This design was run with a modified .lib file in place of the original IHP SG13G2 PDK's. Gate delays, capacitances and power were changed (see the excerpt below), so these are not the results of the original IHP SG13G2. The PDK's .lef, .gds and wire RC files are unchanged.

[config.mk]
export PLATFORM = ihp-sg13g2
export DESIGN_NAME = apb_cmd_master
export DESIGN_NICKNAME = d
export VERILOG_FILES = /design/src/rtl/apb_cmd_master.sv
export SDC_FILE = /design/constraint.sdc
export NUM_CORES = 1
export LEC_CHECK = 0
export ABC_AREA = 1
export BUFFER_PORTS_ARGS = -buffer_cell sg13g2_buf_2
export CORE_ASPECT_RATIO = 1.1
export CORE_MARGIN = 35
export CORE_UTILIZATION = 44
export CTS_CLUSTER_SIZE = 8
export DETAILED_ROUTE_END_ITERATION = 8
export LIB_FILES = /design/modified/sg13g2_stdcell_typ_1p20V_25C.lib
export PLACE_DENSITY_LB_ADDON = 0.25
export SLEW_MARGIN = 20
export SYNTH_ARGS = -nofsm -noshare
export SYNTH_HDL_FRONTEND = slang
export SYNTH_SLANG_ARGS = --single-unit
[constraint.sdc]
create_clock -name pclk_i -period 0.9 [get_ports pclk_i]
set_input_delay 0.18 -clock pclk_i [delete_from_list [all_inputs] [get_ports pclk_i]]
set_output_delay 0.18 -clock pclk_i [all_outputs]
set_load 0.01 [all_outputs]
[src/rtl/apb_cmd_master.sv]
// APB4 initiator: turns a valid/ready command stream into single APB transfers
// and returns read data, slave error and a local timeout flag on a response channel.
module apb_cmd_master #(
  parameter type         addr_t         = logic [31:0],
  parameter type         data_t         = logic [31:0],
  parameter int unsigned TIMEOUT_CYCLES = 256
) (
  input  logic                        pclk_i,
  input  logic                        preset_ni,
  input  logic                        cmd_valid_i,
  output logic                        cmd_ready_o,
  input  addr_t                       cmd_addr_i,
  input  logic                        cmd_write_i,
  input  data_t                       cmd_wdata_i,
  input  logic [$bits(data_t)/8-1:0]  cmd_strb_i,
  output logic                        rsp_valid_o,
  input  logic                        rsp_ready_i,
  output data_t                       rsp_rdata_o,
  output logic                        rsp_err_o,
  output logic                        rsp_timeout_o,
  output addr_t                       paddr_o,
  output data_t                       pwdata_o,
  output logic                        pwrite_o,
  output logic                        psel_o,
  output logic                        penable_o,
  output logic [$bits(data_t)/8-1:0]  pstrb_o,
  input  data_t                       prdata_i,
  input  logic                        pready_i,
  input  logic                        pslverr_i
);

  typedef enum logic [1:0] {IDLE, SETUP, ACCESS, RESP} state_t;

  // A zero timeout would give a zero-width counter, so keep one bit that is never used.
  localparam int CW = (TIMEOUT_CYCLES > 0) ? $clog2(TIMEOUT_CYCLES + 1) : 1;
  localparam logic [CW-1:0] CNT_LAST = (TIMEOUT_CYCLES > 0) ? CW'(TIMEOUT_CYCLES - 1) : '0;

  state_t        state;
  logic [CW-1:0] wait_cnt;
  logic          timeout_hit;

  assign cmd_ready_o = preset_ni && (state == IDLE);
  assign timeout_hit = (TIMEOUT_CYCLES > 0) && !pready_i && (wait_cnt == CNT_LAST);

  always_ff @(posedge pclk_i or negedge preset_ni) begin
    if (!preset_ni) begin
      state         <= IDLE;
      wait_cnt      <= '0;
      paddr_o       <= '0;
      pwdata_o      <= '0;
      pwrite_o      <= 1'b0;
      pstrb_o       <= '0;
      psel_o        <= 1'b0;
      penable_o     <= 1'b0;
      rsp_valid_o   <= 1'b0;
      rsp_rdata_o   <= '0;
      rsp_err_o     <= 1'b0;
      rsp_timeout_o <= 1'b0;
    end else begin
      case (state)
        IDLE: begin
          if (cmd_valid_i) begin
            paddr_o  <= cmd_addr_i;
            pwrite_o <= cmd_write_i;
            pwdata_o <= cmd_wdata_i;
            pstrb_o  <= cmd_write_i ? cmd_strb_i : '0;
            psel_o   <= 1'b1;
            state    <= SETUP;
          end
        end
        SETUP: begin
          penable_o <= 1'b1;
          wait_cnt  <= '0;
          state     <= ACCESS;
        end
        ACCESS: begin
          // A ready slave on the last allowed cycle still completes normally.
          if (pready_i) begin
            psel_o        <= 1'b0;
            penable_o     <= 1'b0;
            rsp_valid_o   <= 1'b1;
            rsp_err_o     <= pslverr_i;
            rsp_rdata_o   <= pwrite_o ? '0 : prdata_i;
            rsp_timeout_o <= 1'b0;
            state         <= RESP;
          end else if (timeout_hit) begin
            psel_o        <= 1'b0;
            penable_o     <= 1'b0;
            rsp_valid_o   <= 1'b1;
            rsp_err_o     <= 1'b1;
            rsp_rdata_o   <= '0;
            rsp_timeout_o <= 1'b1;
            state         <= RESP;
          end else if (wait_cnt != '1) begin
            wait_cnt <= wait_cnt + 1'b1;
          end
        end
        RESP: begin
          if (rsp_ready_i) begin
            rsp_valid_o <= 1'b0;
            state       <= IDLE;
          end
        end
        default: state <= IDLE;
      endcase
    end
  end

endmodule

[ihp-sg13g2_excerpts/config.mk]
# Excerpt of ihp-sg13g2/config.mk
# A value set with ?= is a default, which the design's own settings replace.
export DONT_USE_CELLS += \
sg13g2_lgcp_1 \
sg13g2_sighold \
sg13g2_slgcp_1 \
sg13g2_dfrbp_2
export MIN_ROUTING_LAYER    ?= Metal2
export MAX_ROUTING_LAYER    ?= Metal5
[ihp-sg13g2_excerpts/tech.lef]
# Excerpt of ihp-sg13g2/lef/sg13g2_tech.lef
LAYER Metal1
  TYPE ROUTING ;
  DIRECTION HORIZONTAL ;
  PITCH 0.42 ;
  WIDTH 0.16 ;
END Metal1
LAYER Metal2
  TYPE ROUTING ;
  DIRECTION VERTICAL ;
  PITCH 0.48 ;
  WIDTH 0.20 ;
END Metal2
LAYER Metal3
  TYPE ROUTING ;
  DIRECTION HORIZONTAL ;
  PITCH 0.42 ;
  WIDTH 0.20 ;
END Metal3
LAYER Metal4
  TYPE ROUTING ;
  DIRECTION VERTICAL ;
  PITCH 0.48 ;
  WIDTH 0.20 ;
END Metal4
LAYER Metal5
  TYPE ROUTING ;
  DIRECTION HORIZONTAL ;
  PITCH 0.42 ;
  WIDTH 0.20 ;
END Metal5
# Excerpt of ihp-sg13g2/lef/sg13g2_stdcell.lef
SITE CoreSite
  CLASS CORE ;
  SIZE 0.48 BY 3.78 ;
END CoreSite
[ihp-sg13g2_excerpts/setRC.tcl]
# Excerpt of ihp-sg13g2/setRC.tcl
# Resistance in kohm and capacitance in pF, per um of wire. Final timing uses extracted values instead.
set_layer_rc -layer Metal2 -resistance 2.53519E-03 -capacitance 1.69121E-04
set_layer_rc -layer Metal3 -resistance 1.54329E-03 -capacitance 1.82832E-04
set_layer_rc -layer Metal4 -resistance 6.31424E-04 -capacitance 1.66454E-04
set_layer_rc -layer Metal5 -resistance 6.84051E-04 -capacitance 8.57431E-05
set_wire_rc -signal -resistance 2.07259E-03 -capacitance 1.73072E-04
set_wire_rc -clock -resistance 2.48603E-03 -capacitance 1.44812E-04
[ihp-sg13g2_excerpts/modified/cells.lib]
/* modified .lib: these are not the original PDK's values */
/* An excerpt, not the whole library; the values are the modified ones that the flow read. Cells:
   for some kinds of gate, the type with the most total area after synthesis of run 1. It also
   covers part of the worst setup path after layout of run 1. Delay tables are given for some arcs
   of that path, cut to the rows and columns near its slews and loads. The other tables are samples,
   cut to their first index points. Other cells, attributes and tables are omitted. */
/* /design/modified/sg13g2_stdcell_typ_1p20V_25C.lib (modified) */
library (sg13g2_stdcell_typ_1p20V_25C) {
  delay_model : table_lookup;
  capacitive_load_unit (1,pf);
  leakage_power_unit : "1pW";
  time_unit : "1ns";
  voltage_unit : "1V";
  nom_voltage : 1.2;
  power_lut_template (POWER_7x7ds1) {
    variable_1 : input_transition_time;
    variable_2 : total_output_net_capacitance;
  }
  lu_table_template (TIMING_DELAY_7x7ds1) {
    variable_1 : input_net_transition;
    variable_2 : total_output_net_capacitance;
  }
  power_lut_template (passive_POWER_7x1ds1) {
    variable_1 : input_transition_time;
  }
  cell (sg13g2_a21oi_1) {
    area : 9.072;
    cell_leakage_power : 98.4502;
    pin (Y) {
      direction : "output";
      function : "!((A1*A2)+B1)";
      timing () {
        related_pin : "A1";
        timing_sense : negative_unate;
        timing_type : combinational;
        cell_rise (TIMING_DELAY_7x7ds1) {
          index_1 ("0.0186, 0.0966, 0.174");
          index_2 ("0.001, 0.0234");
          values ( \
            "0.0384664, 0.146536", \
            "0.0595712, 0.173153", \
            "0.071124, 0.195531" \
          );
        }
      }
    }
    pin (A1) {
      direction : "input";
      capacitance : 0.00283308;
    }
    pin (A2) {
      direction : "input";
      capacitance : 0.00286652;
    }
    pin (B1) {
      direction : "input";
      capacitance : 0.00270559;
    }
  }
  cell (sg13g2_and3_1) {
    area : 12.7008;
    cell_leakage_power : 212.66;
    pin (X) {
      direction : "output";
      function : "(A*B*C)";
      timing () {
        related_pin : "A";
        timing_sense : positive_unate;
        timing_type : combinational;
        cell_rise (TIMING_DELAY_7x7ds1) {
          index_1 ("0.0186, 0.0966, 0.174");
          index_2 ("0.001, 0.0234");
          values ( \
            "0.0611323, 0.112545", \
            "0.082756, 0.134516", \
            "0.0984973, 0.151301" \
          );
        }
      }
    }
    pin (A) {
      direction : "input";
      capacitance : 0.00256108;
    }
    pin (B) {
      direction : "input";
      capacitance : 0.00253955;
    }
    pin (C) {
      direction : "input";
      capacitance : 0.0025477;
    }
  }
  cell (sg13g2_buf_2) {
    area : 9.072;
    pin (X) {
      direction : "output";
      function : "A";
      timing () {
        related_pin : "A";
        timing_sense : positive_unate;
        timing_type : combinational;
        cell_rise (TIMING_DELAY_7x7ds1) {
          index_1 ("0.0186, 0.0966");
          index_2 ("0.001, 0.0468, 0.078");
          values ( \
            "0.0330803, 0.0744592, 0.100281", \
            "0.05517, 0.0971866, 0.12298" \
          );
        }
      }
    }
    pin (A) {
      direction : "input";
      capacitance : 0.00217399;
    }
  }
  cell (sg13g2_buf_8) {
    area : 23.5872;
    cell_leakage_power : 609.567;
    pin (X) {
      direction : "output";
      function : "A";
    }
    pin (A) {
      direction : "input";
      capacitance : 0.0071096;
    }
  }
  cell (sg13g2_dfrbpq_1) {
    area : 48.9888;
    cell_leakage_power : 428.833;
    pin (Q) {
      direction : "output";
      function : "IQ";
    }
    pin (CLK) {
      direction : "input";
      capacitance : 0.00238192;
      internal_power () {
        rise_power (passive_POWER_7x1ds1) {
          index_1 ("0.0186, 0.0966, 0.174");
          values ( \
            "0.0144713, 0.0139653, 0.0139998" \
          );
        }
      }
    }
    pin (D) {
      direction : "input";
      capacitance : 0.00122087;
    }
    pin (RESET_B) {
      direction : "input";
      capacitance : 0.00437453;
    }
    ff (IQ,IQN) {
      clear : "RESET_B'";
      clocked_on : "CLK";
      next_state : "D";
    }
  }
  cell (sg13g2_dfrbpq_2) {
    area : 50.8032;
    pin (Q) {
      direction : "output";
      function : "IQ";
      timing () {
        related_pin : "CLK";
        timing_sense : non_unate;
        timing_type : rising_edge;
        cell_rise (TIMING_DELAY_7x7ds1) {
          index_1 ("0.0186, 0.0966, 0.174");
          index_2 ("0.001, 0.0468");
          values ( \
            "0.12226, 0.174649", \
            "0.14967, 0.202053", \
            "0.168422, 0.220793" \
          );
        }
      }
    }
    pin (CLK) {
      direction : "input";
      capacitance : 0.00238999;
    }
    pin (D) {
      direction : "input";
      capacitance : 0.00122402;
    }
    pin (RESET_B) {
      direction : "input";
      capacitance : 0.00441242;
    }
    ff (IQ,IQN) {
      clear : "RESET_B'";
      clocked_on : "CLK";
      next_state : "D";
    }
  }
  cell (sg13g2_inv_1) {
    area : 5.4432;
    cell_leakage_power : 89.4645;
    pin (Y) {
      direction : "output";
      function : "!(A)";
      timing () {
        related_pin : "A";
        timing_sense : negative_unate;
        timing_type : combinational;
        cell_rise (TIMING_DELAY_7x7ds1) {
          index_1 ("0.0186, 0.0966, 0.174");
          index_2 ("0.001, 0.0234, 0.039");
          values ( \
            "0.0178913, 0.0738603, 0.111479", \
            "0.0346551, 0.11082, 0.149938", \
            "0.0430296, 0.140096, 0.183776" \
          );
        }
      }
    }
    pin (A) {
      direction : "input";
      capacitance : 0.00246601;
    }
  }
  cell (sg13g2_mux2_1) {
    area : 18.144;
    cell_leakage_power : 241.412;
    pin (X) {
      direction : "output";
      function : "(!S*A0)+(S*A1)";
      timing () {
        related_pin : "A0";
        timing_sense : positive_unate;
        timing_type : combinational;
        cell_rise (TIMING_DELAY_7x7ds1) {
          index_1 ("0.0186, 0.0966");
          index_2 ("0.001, 0.0234, 0.039");
          values ( \
            "0.0552114, 0.104564, 0.135585", \
            "0.0800298, 0.129615, 0.160704" \
          );
        }
      }
      internal_power () {
        related_pin : "S";
        rise_power (POWER_7x7ds1) {
          index_1 ("0.0186, 0.0966, 0.174");
          index_2 ("0.001, 0.0234, 0.039");
          values ( \
            "0.00762449, 0.00794419, 0.00796729", \
            "0.00754776, 0.00785125, 0.00790031", \
            "0.00752155, 0.00776557, 0.00781732" \
          );
        }
      }
    }
    pin (A0) {
      direction : "input";
      capacitance : 0.00289177;
    }
    pin (A1) {
      direction : "input";
      capacitance : 0.00299999;
    }
    pin (S) {
      direction : "input";
      capacitance : 0.00525232;
    }
  }
  cell (sg13g2_nand2_2) {
    area : 10.8864;
    pin (Y) {
      direction : "output";
      function : "!(A*B)";
      timing () {
        related_pin : "B";
        timing_sense : negative_unate;
        timing_type : combinational;
        cell_fall (TIMING_DELAY_7x7ds1) {
          index_1 ("0.0186, 0.0966");
          index_2 ("0.001, 0.0468");
          values ( \
            "0.0301858, 0.119867", \
            "0.0516199, 0.153138" \
          );
        }
      }
    }
    pin (A) {
      direction : "input";
      capacitance : 0.00531204;
    }
    pin (B) {
      direction : "input";
      capacitance : 0.00542747;
    }
  }
  cell (sg13g2_nand4_1) {
    area : 10.8864;
    cell_leakage_power : 138.273;
    pin (Y) {
      direction : "output";
      function : "!(A*B*C*D)";
    }
    pin (A) {
      direction : "input";
      capacitance : 0.00272748;
    }
    pin (B) {
      direction : "input";
      capacitance : 0.00285982;
    }
    pin (C) {
      direction : "input";
      capacitance : 0.00287762;
    }
    pin (D) {
      direction : "input";
      capacitance : 0.00284937;
    }
  }
  cell (sg13g2_nor2_1) {
    area : 7.2576;
    cell_leakage_power : 67.9973;
    pin (Y) {
      direction : "output";
      function : "!(A+B)";
    }
    pin (A) {
      direction : "input";
      capacitance : 0.00294946;
    }
    pin (B) {
      direction : "input";
      capacitance : 0.00283149;
    }
  }
  cell (sg13g2_nor3_2) {
    area : 16.3296;
    pin (Y) {
      direction : "output";
      function : "!(A+B+C)";
      timing () {
        related_pin : "A";
        timing_sense : negative_unate;
        timing_type : combinational;
        cell_rise (TIMING_DELAY_7x7ds1) {
          index_1 ("0.0186, 0.0966");
          index_2 ("0.001, 0.0468");
          values ( \
            "0.0600455, 0.236081", \
            "0.0816057, 0.259609" \
          );
        }
      }
    }
    pin (A) {
      direction : "input";
      capacitance : 0.0055869;
    }
    pin (B) {
      direction : "input";
      capacitance : 0.00557925;
    }
    pin (C) {
      direction : "input";
      capacitance : 0.00540469;
    }
  }
  cell (sg13g2_o21ai_1) {
    area : 9.072;
    cell_leakage_power : 148.169;
    pin (Y) {
      direction : "output";
      function : "!((A1+A2)*B1)";
      timing () {
        related_pin : "A2";
        timing_sense : negative_unate;
        timing_type : combinational;
        cell_fall (TIMING_DELAY_7x7ds1) {
          index_1 ("0.0186, 0.0966");
          index_2 ("0.001, 0.0234");
          values ( \
            "0.0279189, 0.0949078", \
            "0.0444216, 0.119806" \
          );
        }
      }
      internal_power () {
        related_pin : "B1";
        rise_power (POWER_7x7ds1) {
          index_1 ("0.0186, 0.0966");
          index_2 ("0.001, 0.0234");
          values ( \
            "0.00214041, 0.00278949", \
            "0.00194658, 0.00249118" \
          );
        }
      }
    }
    pin (A1) {
      direction : "input";
      capacitance : 0.00330412;
    }
    pin (A2) {
      direction : "input";
      capacitance : 0.00327379;
    }
    pin (B1) {
      direction : "input";
      capacitance : 0.00314544;
    }
  }
}
The following results are with the modified .lib, not the original.
The excerpt's cells in the synthesized netlist of run 1.
Cells by type: dfrbpq_1 (count 117, area of all instances 5731.7 um^2); mux2_1 (count 64, area of all instances 1161.2 um^2); o21ai_1 (count 50, area of all instances 453.6 um^2); nand4_1 (count 33, area of all instances 359.3 um^2); inv_1 (count 56, area of all instances 304.8 um^2); buf_8 (count 7, area of all instances 165.1 um^2); a21oi_1 (count 10, area of all instances 90.7 um^2); nor2_1 (count 7, area of all instances 50.8 um^2); nand2_2 (count 3, area of all instances 32.7 um^2); nor3_2 (count 2, area of all instances 32.7 um^2); and3_1 (count 1, area of all instances 12.7 um^2); buf_2 (count 1, area of all instances 9.1 um^2); types not in the excerpt (13) (count 51, area of all instances 460.9 um^2); all cells (count 402, area of all instances 8865.2 um^2).

Slew, load and delay along the final worst setup path of run 1. Loads are pin plus wire capacitance. Wire resistance can move a delay away from a plain table lookup.

Path type: reg-to-reg. Clock arrival at the launching flip-flop: 0.1794 ns.

Arcs: dfrbpq_2 (arc CLK->Q, edges rise->rise, input wire delay 0.0000 ns, slew at the input 0.0133 ns, fanout 2, output load 0.0087 pF, cell delay 0.1292 ns, output arrival 0.3086 ns); nand2_2 (arc B->Y, edges rise->fall, input wire delay 0.0001 ns, slew at the input 0.0238 ns, fanout 3, output load 0.0131 pF, cell delay 0.0553 ns, output arrival 0.3640 ns); nor3_2 (arc A->Y, edges fall->rise, input wire delay 0.0002 ns, slew at the input 0.0446 ns, fanout 3, output load 0.0099 pF, cell delay 0.1014 ns, output arrival 0.4656 ns); nand3_1 (arc A->Y, edges rise->fall, input wire delay 0.0001 ns, slew at the input 0.0823 ns, fanout 2, output load 0.0090 pF, cell delay 0.1052 ns, output arrival 0.5709 ns); nor3_2 (arc A->Y, edges fall->rise, input wire delay 0.0001 ns, slew at the input 0.0921 ns, fanout 2, output load 0.0095 pF, cell delay 0.1135 ns, output arrival 0.6846 ns); nand2_2 (arc A->Y, edges rise->fall, input wire delay 0.0001 ns, slew at the input 0.0823 ns, fanout 2, output load 0.0105 pF, cell delay 0.0623 ns, output arrival 0.7470 ns); nand2_2 (arc B->Y, edges fall->rise, input wire delay 0.0001 ns, slew at the input 0.0469 ns, fanout 2, output load 0.0183 pF, cell delay 0.0546 ns, output arrival 0.8017 ns); buf_8 (arc A->X, edges rise->rise, input wire delay 0.0001 ns, slew at the input 0.0476 ns, fanout 4, output load 0.0445 pF, cell delay 0.0510 ns, output arrival 0.8529 ns); buf_2 (arc A->X, edges rise->rise, input wire delay 0.0008 ns, slew at the input 0.0209 ns, fanout 4, output load 0.0167 pF, cell delay 0.0478 ns, output arrival 0.9015 ns); o21ai_1 (arc A2->Y, edges rise->fall, input wire delay 0.0001 ns, slew at the input 0.0260 ns, fanout 1, output load 0.0036 pF, cell delay 0.0372 ns, output arrival 0.9389 ns).

Data arrival time: 0.9389 ns. Data required time: 0.9945 ns. Setup slack: 0.0556 ns.

The following results are with the modified .lib, not the original.
==> impl_metrics.env, run 1 <==
export IMPL_worst_ep_required_time_ns=0.99
export IMPL_skew_ns=0.004569
export IMPL_postLayoutCoreUtil=0.6602
export IMPL_worst_tran_pin_value_ns=0.1369
export IMPL_hold_path_class="in2reg"
export IMPL_finalCritPeriodShare=0.9383
export IMPL_synthDominantCellAreaShare=0.6465
export IMPL_seq_power_share=0.520
export IMPL_core_area_sq_um=19370
export IMPL_failed_checks="fanout limit"
export IMPL_grt_setup_unrepaired="true"
export IMPL_grt_first_pass_wirelength_mm=34.82
export IMPL_ys_ff_latch=117
export IMPL_worst_ep_arrival_time_ns=0.94
export IMPL_synth_top_cells_by_count="117 x dfrbpq_1, 64 x mux2_1, 56 x inv_1"
export IMPL_syn_mean_instance_area_sq_um=22.05
export IMPL_synth_warnings=1
export IMPL_drt_first_pass_iters=4
export IMPL_count_of_unique_library_cells_instantiated_by_yosys=25
export IMPL_grt_antenna_before_repair=0
export IMPL_max_freq_ghz=1.184
export IMPL_final_antenna_net_count=0
export IMPL_yosys_cell_count_top_type="dfrbpq_1"
export IMPL_dp_worst_setup_slack_ns=-0.007609
export IMPL_post_synth_top_area_cell="dfrbpq_1"
export IMPL_drv_slew=0
export IMPL_metal2_layer_wirelength_in_the_final_routing_mm=12.58
export IMPL_critical_path_peak_fanout=4
export IMPL_switching_power_uw=5459
export IMPL_cts_reportedPaths_clkPinSlew_ns=0.01
export IMPL_share_clk_of_total_power=0.265
export IMPL_postPlaceCellArea_sq_um=10990
export IMPL_clock_tree_htree_level_count=5
export IMPL_startpoint="wait_cnt[1]$_DFFE_PN0P_"
export IMPL_gp_congestion=0.5853
export IMPL_die_y_microns=218.9
export IMPL_fanout_violations=1
export IMPL_worstReg2RegStart="wait_cnt[1]$_DFFE_PN0P_"
export IMPL_clock_sinks=117
export IMPL_switching_share=0.1982
export IMPL_critical_path_class="reg2reg"
export IMPL_buffer_ports_inserted=213
export IMPL_num_antenna_cells=0
export IMPL_synth_cell_area_sq_um=8865
export IMPL_dr_first_iter_drc_count=141
export IMPL_timing_final_crit_period_ns=0.8444
export IMPL_rel_slew_slack=0.9454
export IMPL_placementRows=38
export IMPL_dp_hpwl_mm=20.19
export IMPL_syn_nets=509
export IMPL_drc=0
export IMPL_combinationalPowerShare=0.215
export IMPL_filler_cell_count=895
export IMPL_area_contributors_post_synth="dfrbpq_1 65%, mux2_1 13%, o21ai_1 5.1%"
export IMPL_dominant_register_cell_in_the_synthesized_netlist="dfrbpq_1"
export IMPL_metal3RoutedLength_mm=12.01
export IMPL_synth_seq_area_share=0.6465
export IMPL_layout_setup_ws_ns=0.05556
export IMPL_tritoncts_buffers=49
export IMPL_post_layout_inst_area_sq_um=12790
export IMPL_num_io_pins=214
export IMPL_tritoncts_clock_tree="built"
export IMPL_floorplan_die_area_sq_um=44940
export IMPL_cts_root_buffer_cell="buf_8"
export IMPL_finalHoldWorstSlack_ns=0.1209
export IMPL_cts_max_path_buffers=3
export IMPL_setup_viol=0
export IMPL_status="finished with violations"
export IMPL_start_kind="flip-flop"
export IMPL_postRouteWirelength_mm=24.71
export IMPL_final_nets=830
export IMPL_cellLeakagePower_uw=0.6811
export IMPL_worst_setup_path_end_kind="flip-flop"
export IMPL_clkLatencyLatePin_ns=0.18
export IMPL_grt_remaining_overflow=0
export IMPL_track_usage=0.07127
export IMPL_post_layout_total_power_uw=27540
export IMPL_floorplan_die_width_microns=205.3
export IMPL_intPower_uw=22090
export IMPL_synthesis_instances=402
export IMPL_area_growth_synth_to_final_pct=44.29
export IMPL_dr_wl_metal4_microns=115
export IMPL_pin_count_of_the_biggest_net_entering_global_routing=17
export IMPL_holdCritStartpoint="prdata_i[22]"
export IMPL_num_vias=3992
export IMPL_floorplan_tapcells=0
export IMPL_powerDensity_nw_per_um2=2153
export IMPL_regToRegSetupSlack_ns=0.06
export IMPL_vias_per_cell=5.454
export IMPL_grt_pass1_vias=4334
export IMPL_post_route_cells_drive_above_1_share=0.3962
export IMPL_floorplan_initialDensity=0.4576
export IMPL_cap_violations=0
export IMPL_vdd_ir_drop_max_uv=25330
export IMPL_routed_wire_length_per_instance_microns=33.76
export IMPL_report_final_hold_viol_count=0
[through the flow]
stage	cells	setup TNS (ns)
6_report	732	0
5_1_grt	732	-0.2462
4_1_cts	722	0
3_5_place_dp	662	-0.01485
3_3_place_gp	662	0
2_1_floorplan	402	0
[layout by cell type (no fill, tap or decap)]
cell	synthesis	layout
buf_2	1	221
dfrbpq_1	117	115
inv_1	56	67
buf_1	9	65
mux2_1	64	64
o21ai_1	50	50
buf_8	7	38
nand4_1	33	33
nand2_1	18	18
buf_16	0	18
a21oi_1	10	10
nor2_1	7	7
nand3_1	6	6
nand2_2	3	3
nand2b_1	3	3
nor3_2	2	2
inv_2	2	2
nor2_2	2	2
dfrbpq_2	0	2
and2_1	1	1
inv_8	1	1
nor3_1	1	1
nand2b_2	1	1
nor2b_1	1	1
and3_1	1	1
[flip-flops by register name, indices dropped and copies added, names as in the netlist, 2 cells and up]
name,cells
paddr_o,32
pwdata_o,32
rsp_rdata_o,32
wait_cnt,9
pstrb_o,4
state,2
[power by group through the flow]
stage | registers [uW] | logic (uW) | clock network (uW)
after floorplan | 14700 | 2400 | 0
after global placement | 14300 | 5710 | 0
after detailed placement | 14400 | 5780 | 0
after CTS | 14400 | 5830 | 7360
after global routing | 14500 | 6490 | 7650
final | 14300 | 5920 | 7300
[cell families after synthesis]
family,after synthesis,synth area share
simple gates,79,0.08616
compound gates,60,0.06140
buf+inv,82,0.07491
mux,64,0.1310
flops,117,0.6465
[routing by layer]
| layer | global-route usage | vias up | part of all wire |
|---|---|---|---|
| Metal1 | - | 2121 | - |
| Metal2 | 0.1628 | 1843 | 0.51 |
| Metal3 | 0.1255 | 28 | 0.49 |
| Metal4 | 0 | 0 | 0.0047 |
| Metal5 | 0 | - | 0 |
[worst max-delay path, cell delays in order, from the launching register on]
cell and delay (ns):
dfrbpq_2 0.13, nand2_2 0.06, nor3_2 0.10, nand3_1 0.11, nor3_2 0.11, nand2_2 0.06, nand2_2 0.05, buf_8 0.05
buf_2 0.05, o21ai_1 0.04
[worst paths after layout]
| check | endpoint | cells past startpoint |
|---|---|---|
| max | rsp_rdata_o[31]$_DFFE_PN0P_ | 9 |
| min reg2reg | wait_cnt[3]$_DFFE_PN0P_ | 2 |
| max in group asynchronous | rsp_rdata_o[11]$_DFFE_PN0P_ | 4 |
| min in group asynchronous | paddr_o[0]$_DFFE_PN0P_ | 2 |
| max reg2reg | rsp_rdata_o[31]$_DFFE_PN0P_ | 9 |
| min | rsp_rdata_o[22]$_DFFE_PN0P_ | 3 |
[cell type report]
| cell class | instances | area, sq um | share of cell area |
|---|---|---|---|
| Clock buffer | 49 | 1504 | 0.1176 |
| Clock inverter | 11 | 59.88 | 0.004681 |
| Inverter | 59 | 337.5 | 0.02638 |
| Multi-Input combinational cell | 203 | 2469 | 0.1931 |
| Sequential cell | 117 | 5735 | 0.4484 |
| Timing Repair Buffer | 293 | 2685 | 0.2099 |
[repair_timing]
| action | CTS | global route |
|---|---|---|
| gates cloned | 0 | 0 |
| setup buffers | 0 | 10 |
| gates resized for setup | 3 | 20 |
| hold buffers | 0 | 0 |
| endpoints found under the setup margin | 14 | 41 |
| pin swaps | 0 | 10 |
Power figures use the tool's default switching activity.
==> run 2, diff against run 1 <==
--- a/config.mk
+++ b/config.mk
@@ -7,9 +7,11 @@
 export LEC_CHECK = 0
 export ABC_AREA = 1
 export BUFFER_PORTS_ARGS = -buffer_cell sg13g2_buf_2
+export CELL_PAD_IN_SITES_DETAIL_PLACEMENT = 0
+export CELL_PAD_IN_SITES_GLOBAL_PLACEMENT = 1
 export CORE_ASPECT_RATIO = 1.1
 export CORE_MARGIN = 35
-export CORE_UTILIZATION = 44
+export CORE_UTILIZATION = 39
 export CTS_CLUSTER_SIZE = 8
 export DETAILED_ROUTE_END_ITERATION = 8
 export LIB_FILES = /design/modified/sg13g2_stdcell_typ_1p20V_25C.lib
==> constraint.sdc (replaced) <==
create_clock -name pclk_i -period 0.8 [get_ports pclk_i]
set_input_delay 0.16 -clock pclk_i [delete_from_list [all_inputs] [get_ports pclk_i]]
set_output_delay 0.16 -clock pclk_i [all_outputs]
set_load 0.01 [all_outputs]
The following results are with the modified .lib, not the original.
==> impl_metrics.env, run 2 (synthesized netlist as in run 1, its figures left out) <==
export IMPL_grt_busiest_layer="Metal2"
export IMPL_routed_wire_length_per_instance_microns=33.30
export IMPL_critical_path_reg2reg_endpoint="rsp_rdata_o[6]$_DFFE_PN0P_"
export IMPL_cts_max_path_buffers=3
export IMPL_clock_tree_htree_level_count=5
export IMPL_min_to="pstrb_o[1]$_DFFE_PN0P_"
export IMPL_metal4_usage=0
export IMPL_vias_per_cell=5.422
export IMPL_tritoncts_buffers=49
export IMPL_floorplan_die_width_microns=213.8
export IMPL_buffer_ports_inserted=213
export IMPL_final_antenna_net_count=0
export IMPL_regToRegSetupSlack_ns=0.01
export IMPL_fanout_violations=1
export IMPL_worst_tran_pin_value_ns=0.1607
export IMPL_grt_pass1_vias=4458
export IMPL_layout_cells_most_common_list="228 x buf_2, 114 x dfrbpq_1, 66 x inv_1, 65 x buf_1, 64 x mux2_1"
export IMPL_critical_path_class="reg2reg"
export IMPL_floorplan_initialDensity=0.3986
export IMPL_layout_cells_most_common="buf_2"
export IMPL_critical_path_peak_fanout=5
export IMPL_num_io_pins=214
export IMPL_postLayoutCoreUtil=0.5810
export IMPL_pin_count_of_the_biggest_net_entering_global_routing=17
export IMPL_grt_antenna_before_repair=0
export IMPL_finalCritPeriodShare=0.9851
export IMPL_gp_congestion=0.5974
export IMPL_num_antenna_cells=0
export IMPL_post_route_cells_drive_above_1_share=0.4116
export IMPL_drv_slew=0
export IMPL_layout_top_registers="paddr_o: 32 flops, pwdata_o: 32 flops, rsp_rdata_o: 32 flops"
export IMPL_skew_ns=0.006264
export IMPL_track_usage=0.06621
export IMPL_finalHoldWorstSlack_ns=0.09420
export IMPL_clkLatencyLatePin_ns=0.18
export IMPL_die_y_microns=228.1
export IMPL_postRouteWirelength_mm=24.68
export IMPL_setup_viol=0
export IMPL_placementRows=41
export IMPL_final_nets=839
export IMPL_worst_ep_required_time_ns=0.89
export IMPL_min_path_cells=3
export IMPL_area_growth_synth_to_final_pct=45.76
export IMPL_hold_path_class="in2reg"
export IMPL_grt_setup_unrepaired="true"
export IMPL_rel_slew_slack=0.9359
export IMPL_floorplan_die_area_sq_um=48760
export IMPL_final_cell_count_no_fill=741
export IMPL_failed_checks="fanout limit"
export IMPL_grt_first_pass_wirelength_mm=34.93
export IMPL_numPlacedInstances=675
export IMPL_dp_hpwl_mm=20.46
export IMPL_cts_root_buffer_cell="buf_8"
export IMPL_cap_violations=0
export IMPL_post_layout_total_power_uw=31110
export IMPL_report_final_hold_viol_count=0
export IMPL_worst_setup_path_end_kind="flip-flop"
export IMPL_timing_final_crit_period_ns=0.7881
export IMPL_dr_first_iter_drc_count=173
export IMPL_powerDensity_nw_per_um2=2408
export IMPL_vdd_ir_drop_max_uv=21910
export IMPL_worst_r2r_cell_count=10
export IMPL_grt_use_metal2=0.1490
export IMPL_max_freq_ghz=1.269
export IMPL_holdCritStartpoint="cmd_strb_i[1]"
export IMPL_clock_sinks=117
export IMPL_tritoncts_clock_tree="built"
export IMPL_core_area_sq_um=22240
export IMPL_cellLeakagePower_uw=0.9231
export IMPL_status="finished with violations"
export IMPL_floorplan_tapcells=0
export IMPL_worstReg2RegStart="wait_cnt[0]$_DFFE_PN0P_"
export IMPL_worst_ep_arrival_time_ns=0.88
export IMPL_totalNegativeSetupSlack_ns=0
export IMPL_start_kind="flip-flop"
export IMPL_drc=0
export IMPL_grt_remaining_overflow=0
export IMPL_hold_buffers=0
export IMPL_num_vias=4018
export IMPL_cts_reportedPaths_clkPinSlew_ns=0.01
export IMPL_drt_first_pass_iters=4
export IMPL_metal3_capacity_usage_during_global_routing=0.1185
## run 2: final cells by class
type                            instances  area [sq um]
Clock buffer                           49          1504
Clock inverter                         11         59.88
Fill cell                            1177          9321
Inverter                               59         339.3
Multi-Input combinational cell        203          2486
Sequential cell                       117          5737
Timing Repair Buffer                  302          2796
## run 2: report_power, final
part           internal, uW  switching, uW  total, uW
clock                  6190           2010       8200
sequential            15300            827      16100
combinational          3470           3330       6790
total                 25000           6160      31100
## run 2: worst max-delay path by stage
stage / start / to / slack (ns)
after floorplan: wait_cnt[0]$_DFFE_PN0P_ / penable_o$_DFFE_PN0P_ / -0.04
after CTS: wait_cnt[2]$_DFFE_PN0P_ / rsp_rdata_o[20]$_DFFE_PN0P_ / 0.004
after detailed placement: wait_cnt[2]$_DFFE_PN0P_ / rsp_rdata_o[20]$_DFFE_PN0P_ / -0.02
after global placement: wait_cnt[2]$_DFFE_PN0P_ / rsp_rdata_o[13]$_DFFE_PN0P_ / -0.008
final: wait_cnt[0]$_DFFE_PN0P_ / rsp_rdata_o[6]$_DFFE_PN0P_ / 0.01
after global routing: wait_cnt[0]$_DFFE_PN0P_ / penable_o$_DFFE_PN0P_ / -0.03
## run 2: critical path: stages, from the launching register on
cell      delay [ns]
dfrbpq_2        0.13
nand2_2         0.05
nor3_2          0.07
nand3_1         0.11
nor3_2          0.08
buf_1           0.05
nand2_2         0.04
nand2_2         0.04
buf_8           0.05
buf_8           0.04
o21ai_1         0.03
## run 2: repair_timing
| action | in CTS | in global routing |
|---|---|---|
| endpoints found under the setup margin | 28 | 82 |
| resized for setup | 1 | 27 |
| setup buffers | 2 | 4 |
| pin swaps | 0 | 1 |
## run 2: stage by stage
step	instance area, sq um	setup slack, ns
final	12920	0.01191
after CTS	12690	0.003542
after global placement	11100	-0.008421
after floorplan	8867	-0.04052
after detailed placement	11100	-0.02173
after global routing	12920	-0.03295
## run 2: metal layers
layer | share of wire | routed length [microns]
Metal5 | 0 | 0
Metal4 | 0.0067 | 166
Metal3 | 0.50 | 12440
Metal2 | 0.49 | 12070
==> run 3, diff against run 2 <==
--- a/config.mk
+++ b/config.mk
@@ -9,7 +9,7 @@
 export BUFFER_PORTS_ARGS = -buffer_cell sg13g2_buf_2
 export CELL_PAD_IN_SITES_DETAIL_PLACEMENT = 0
 export CELL_PAD_IN_SITES_GLOBAL_PLACEMENT = 1
-export CORE_ASPECT_RATIO = 1.1
+export CORE_ASPECT_RATIO = 1.25
 export CORE_MARGIN = 35
 export CORE_UTILIZATION = 39
 export CTS_CLUSTER_SIZE = 8
The following results are with the modified .lib, not the original.
==> impl_metrics.env, run 3 (synthesized netlist as in run 1, its figures left out) <==
export IMPL_status="finished with violations"
export IMPL_failed_checks="fanout limit, setup timing"
export IMPL_final_antenna_net_count=0
export IMPL_layout_setup_ws_ns=-0.03210
export IMPL_startpoint="wait_cnt[0]$_DFFE_PN0P_"
export IMPL_setup_viol=17
export IMPL_worst_r2r_cell_count=10
export IMPL_finalCritPeriodShare=1.040
export IMPL_grt_first_pass_wirelength_mm=35.42
export IMPL_layout_cells_most_common_list="225 x buf_2, 115 x dfrbpq_1, 72 x buf_1, 65 x inv_1, 64 x mux2_1"
export IMPL_setup_worst_path_end="rsp_rdata_o[21]$_DFFE_PN0P_"
export IMPL_cts_root_buffer_cell="buf_8"
export IMPL_timing_final_crit_period_ns=0.8321
export IMPL_cellLeakagePower_uw=0.8919
export IMPL_postRouteWirelength_mm=25.37
export IMPL_totalNegativeSetupSlack_ns=-0.1846
export IMPL_hold_path_class="in2reg"
export IMPL_num_antenna_cells=0
export IMPL_track_usage=0.06701
export IMPL_buffer_ports_inserted=213
export IMPL_regToRegSetupSlack_ns=-0.03
export IMPL_skew_ns=0.01530
export IMPL_report_final_hold_viol_count=0
export IMPL_postPlaceCellArea_sq_um=11090
export IMPL_pin_count_of_the_biggest_net_entering_global_routing=17
export IMPL_max_freq_ghz=1.202
export IMPL_placementRows=43
export IMPL_grt_setup_unrepaired="true"
export IMPL_hold_buffers=0
export IMPL_grt_remaining_overflow=0
export IMPL_clock_sinks=117
export IMPL_final_nets=840
export IMPL_layout_top_registers="paddr_o: 32 flops, pwdata_o: 32 flops, rsp_rdata_o: 32 flops"
export IMPL_post_layout_total_power_uw=31130
export IMPL_vias_per_cell=5.432
export IMPL_rel_slew_slack=0.9435
export IMPL_post_layout_inst_area_sq_um=12890
export IMPL_clock_tree_htree_level_count=5
export IMPL_tritoncts_clock_tree="built"
export IMPL_die_y_microns=238.6
export IMPL_layout_cells_most_common="buf_2"
export IMPL_fanout_violations=1
export IMPL_worst_ep_arrival_time_ns=0.92
export IMPL_worstReg2RegStart="wait_cnt[0]$_DFFE_PN0P_"
export IMPL_post_route_cells_drive_above_1_share=0.4118
export IMPL_clkLatencyLatePin_ns=0.19
export IMPL_worst_setup_path_end_kind="flip-flop"
export IMPL_drc=0
export IMPL_gp_congestion=0.5916
export IMPL_critical_path_class="reg2reg"
export IMPL_worst_ep_required_time_ns=0.89
export IMPL_cts_reportedPaths_clkPinSlew_ns=0.01
export IMPL_core_area_sq_um=21850
export IMPL_num_io_pins=214
export IMPL_vdd_ir_drop_max_uv=58970
export IMPL_drt_first_pass_iters=4
export IMPL_routed_wire_length_per_instance_microns=34.14
export IMPL_cts_max_path_buffers=3
export IMPL_tritoncts_buffers=49
export IMPL_start_kind="flip-flop"
export IMPL_critical_path_reg2reg_endpoint="rsp_rdata_o[21]$_DFFE_PN0P_"
export IMPL_worst_tran_pin_value_ns=0.1417
export IMPL_num_vias=4036
export IMPL_grt_antenna_before_repair=0
export IMPL_drv_slew=0
export IMPL_dr_first_iter_drc_count=136
export IMPL_critical_path_peak_fanout=8
export IMPL_area_growth_synth_to_final_pct=45.44
export IMPL_grt_pass1_vias=4304
export IMPL_floorplan_tapcells=0
export IMPL_floorplan_initialDensity=0.4058
export IMPL_floorplan_die_area_sq_um=48870
export IMPL_dp_hpwl_mm=21.02
export IMPL_powerDensity_nw_per_um2=2415
export IMPL_floorplan_die_width_microns=204.9
export IMPL_cap_violations=0
==> run 3: cell count changes in the layout (fill, tap and decap cells not counted), sizes merged <==
| cell | delta |
|---|---|
| buf | +2 |
==> run 3: power breakdown <==
part | internal [uW] | switching [uW] | total, uW
combinational | 3390 | 3380 | 6770
clock | 6200 | 2030 | 8240
sequential | 15300 | 830 | 16100
total | 24900 | 6250 | 31100
==> run 3: how the worst min path moves through the flow <==
stage / from / to / slack, ns / depth (start not counted)
3_5_place_dp: wait_cnt[6]$_DFFE_PN0P_ / wait_cnt[6]$_DFFE_PN0P_ / 0.21 / 2
2_1_floorplan: wait_cnt[3]$_DFFE_PN0P_ / wait_cnt[3]$_DFFE_PN0P_ / 0.19 / 2
5_1_grt: cmd_strb_i[2] / pstrb_o[2]$_DFFE_PN0P_ / 0.05 / 3
4_1_cts: cmd_strb_i[2] / pstrb_o[2]$_DFFE_PN0P_ / 0.07 / 3
6_report: cmd_strb_i[2] / pstrb_o[2]$_DFFE_PN0P_ / 0.09 / 3
3_3_place_gp: wait_cnt[6]$_DFFE_PN0P_ / wait_cnt[6]$_DFFE_PN0P_ / 0.20 / 2
==> run 3: metal layers <==
metal,track usage,vias up,wire length [microns]
Metal1,-,2148,-
Metal4,0,0,166
Metal3,0.1139,36,12050
Metal2,0.1580,1852,13150
Metal5,0,-,0
==> run 3: final cells by class <==
type                            count  area (sq um)
Fill cell                        1128          8952
Sequential cell                   117          5735
Timing Repair Buffer              303          2734
Multi-Input combinational cell    203          2508
Clock buffer                       50          1511
Inverter                           59         344.7
Clock inverter                     11         59.88
==> run 3: worst max-delay path, stage by stage (launching register included) <==
cell      delay, ns
dfrbpq_2       0.13
nand2_2        0.05
nor3_2         0.08
nand3_1        0.09
buf_2          0.05
nor3_2         0.08
nand2_2        0.06
nand2_2        0.05
buf_2          0.06
buf_8          0.04
o21ai_1        0.05
==> run 3: metrics by stage <==
| stage | worst slack (ns) | std cells | hold slack (ns) | util |
|---|---|---|---|---|
| CTS | 0.002885 | 736 | 0.07467 | 0.5804 |
| detailed placement | -0.01719 | 675 | 0.2061 | 0.5078 |
| finish | -0.03210 | 743 | 0.08513 | 0.5902 |
| floorplan | -0.04052 | 402 | 0.1934 | - |
| global route | -0.08881 | 743 | 0.04940 | 0.5902 |
| global placement | -0.03912 | 673 | 0.2011 | 0.5071 |
==> run 3: what timing repair did <==
action / CTS / global route
pin swaps: 0 / 6
setup buffers: 0 / 8
resized for setup: 4 / 28
cloned: 0 / 0
endpoints found under the setup margin: 32 / 45
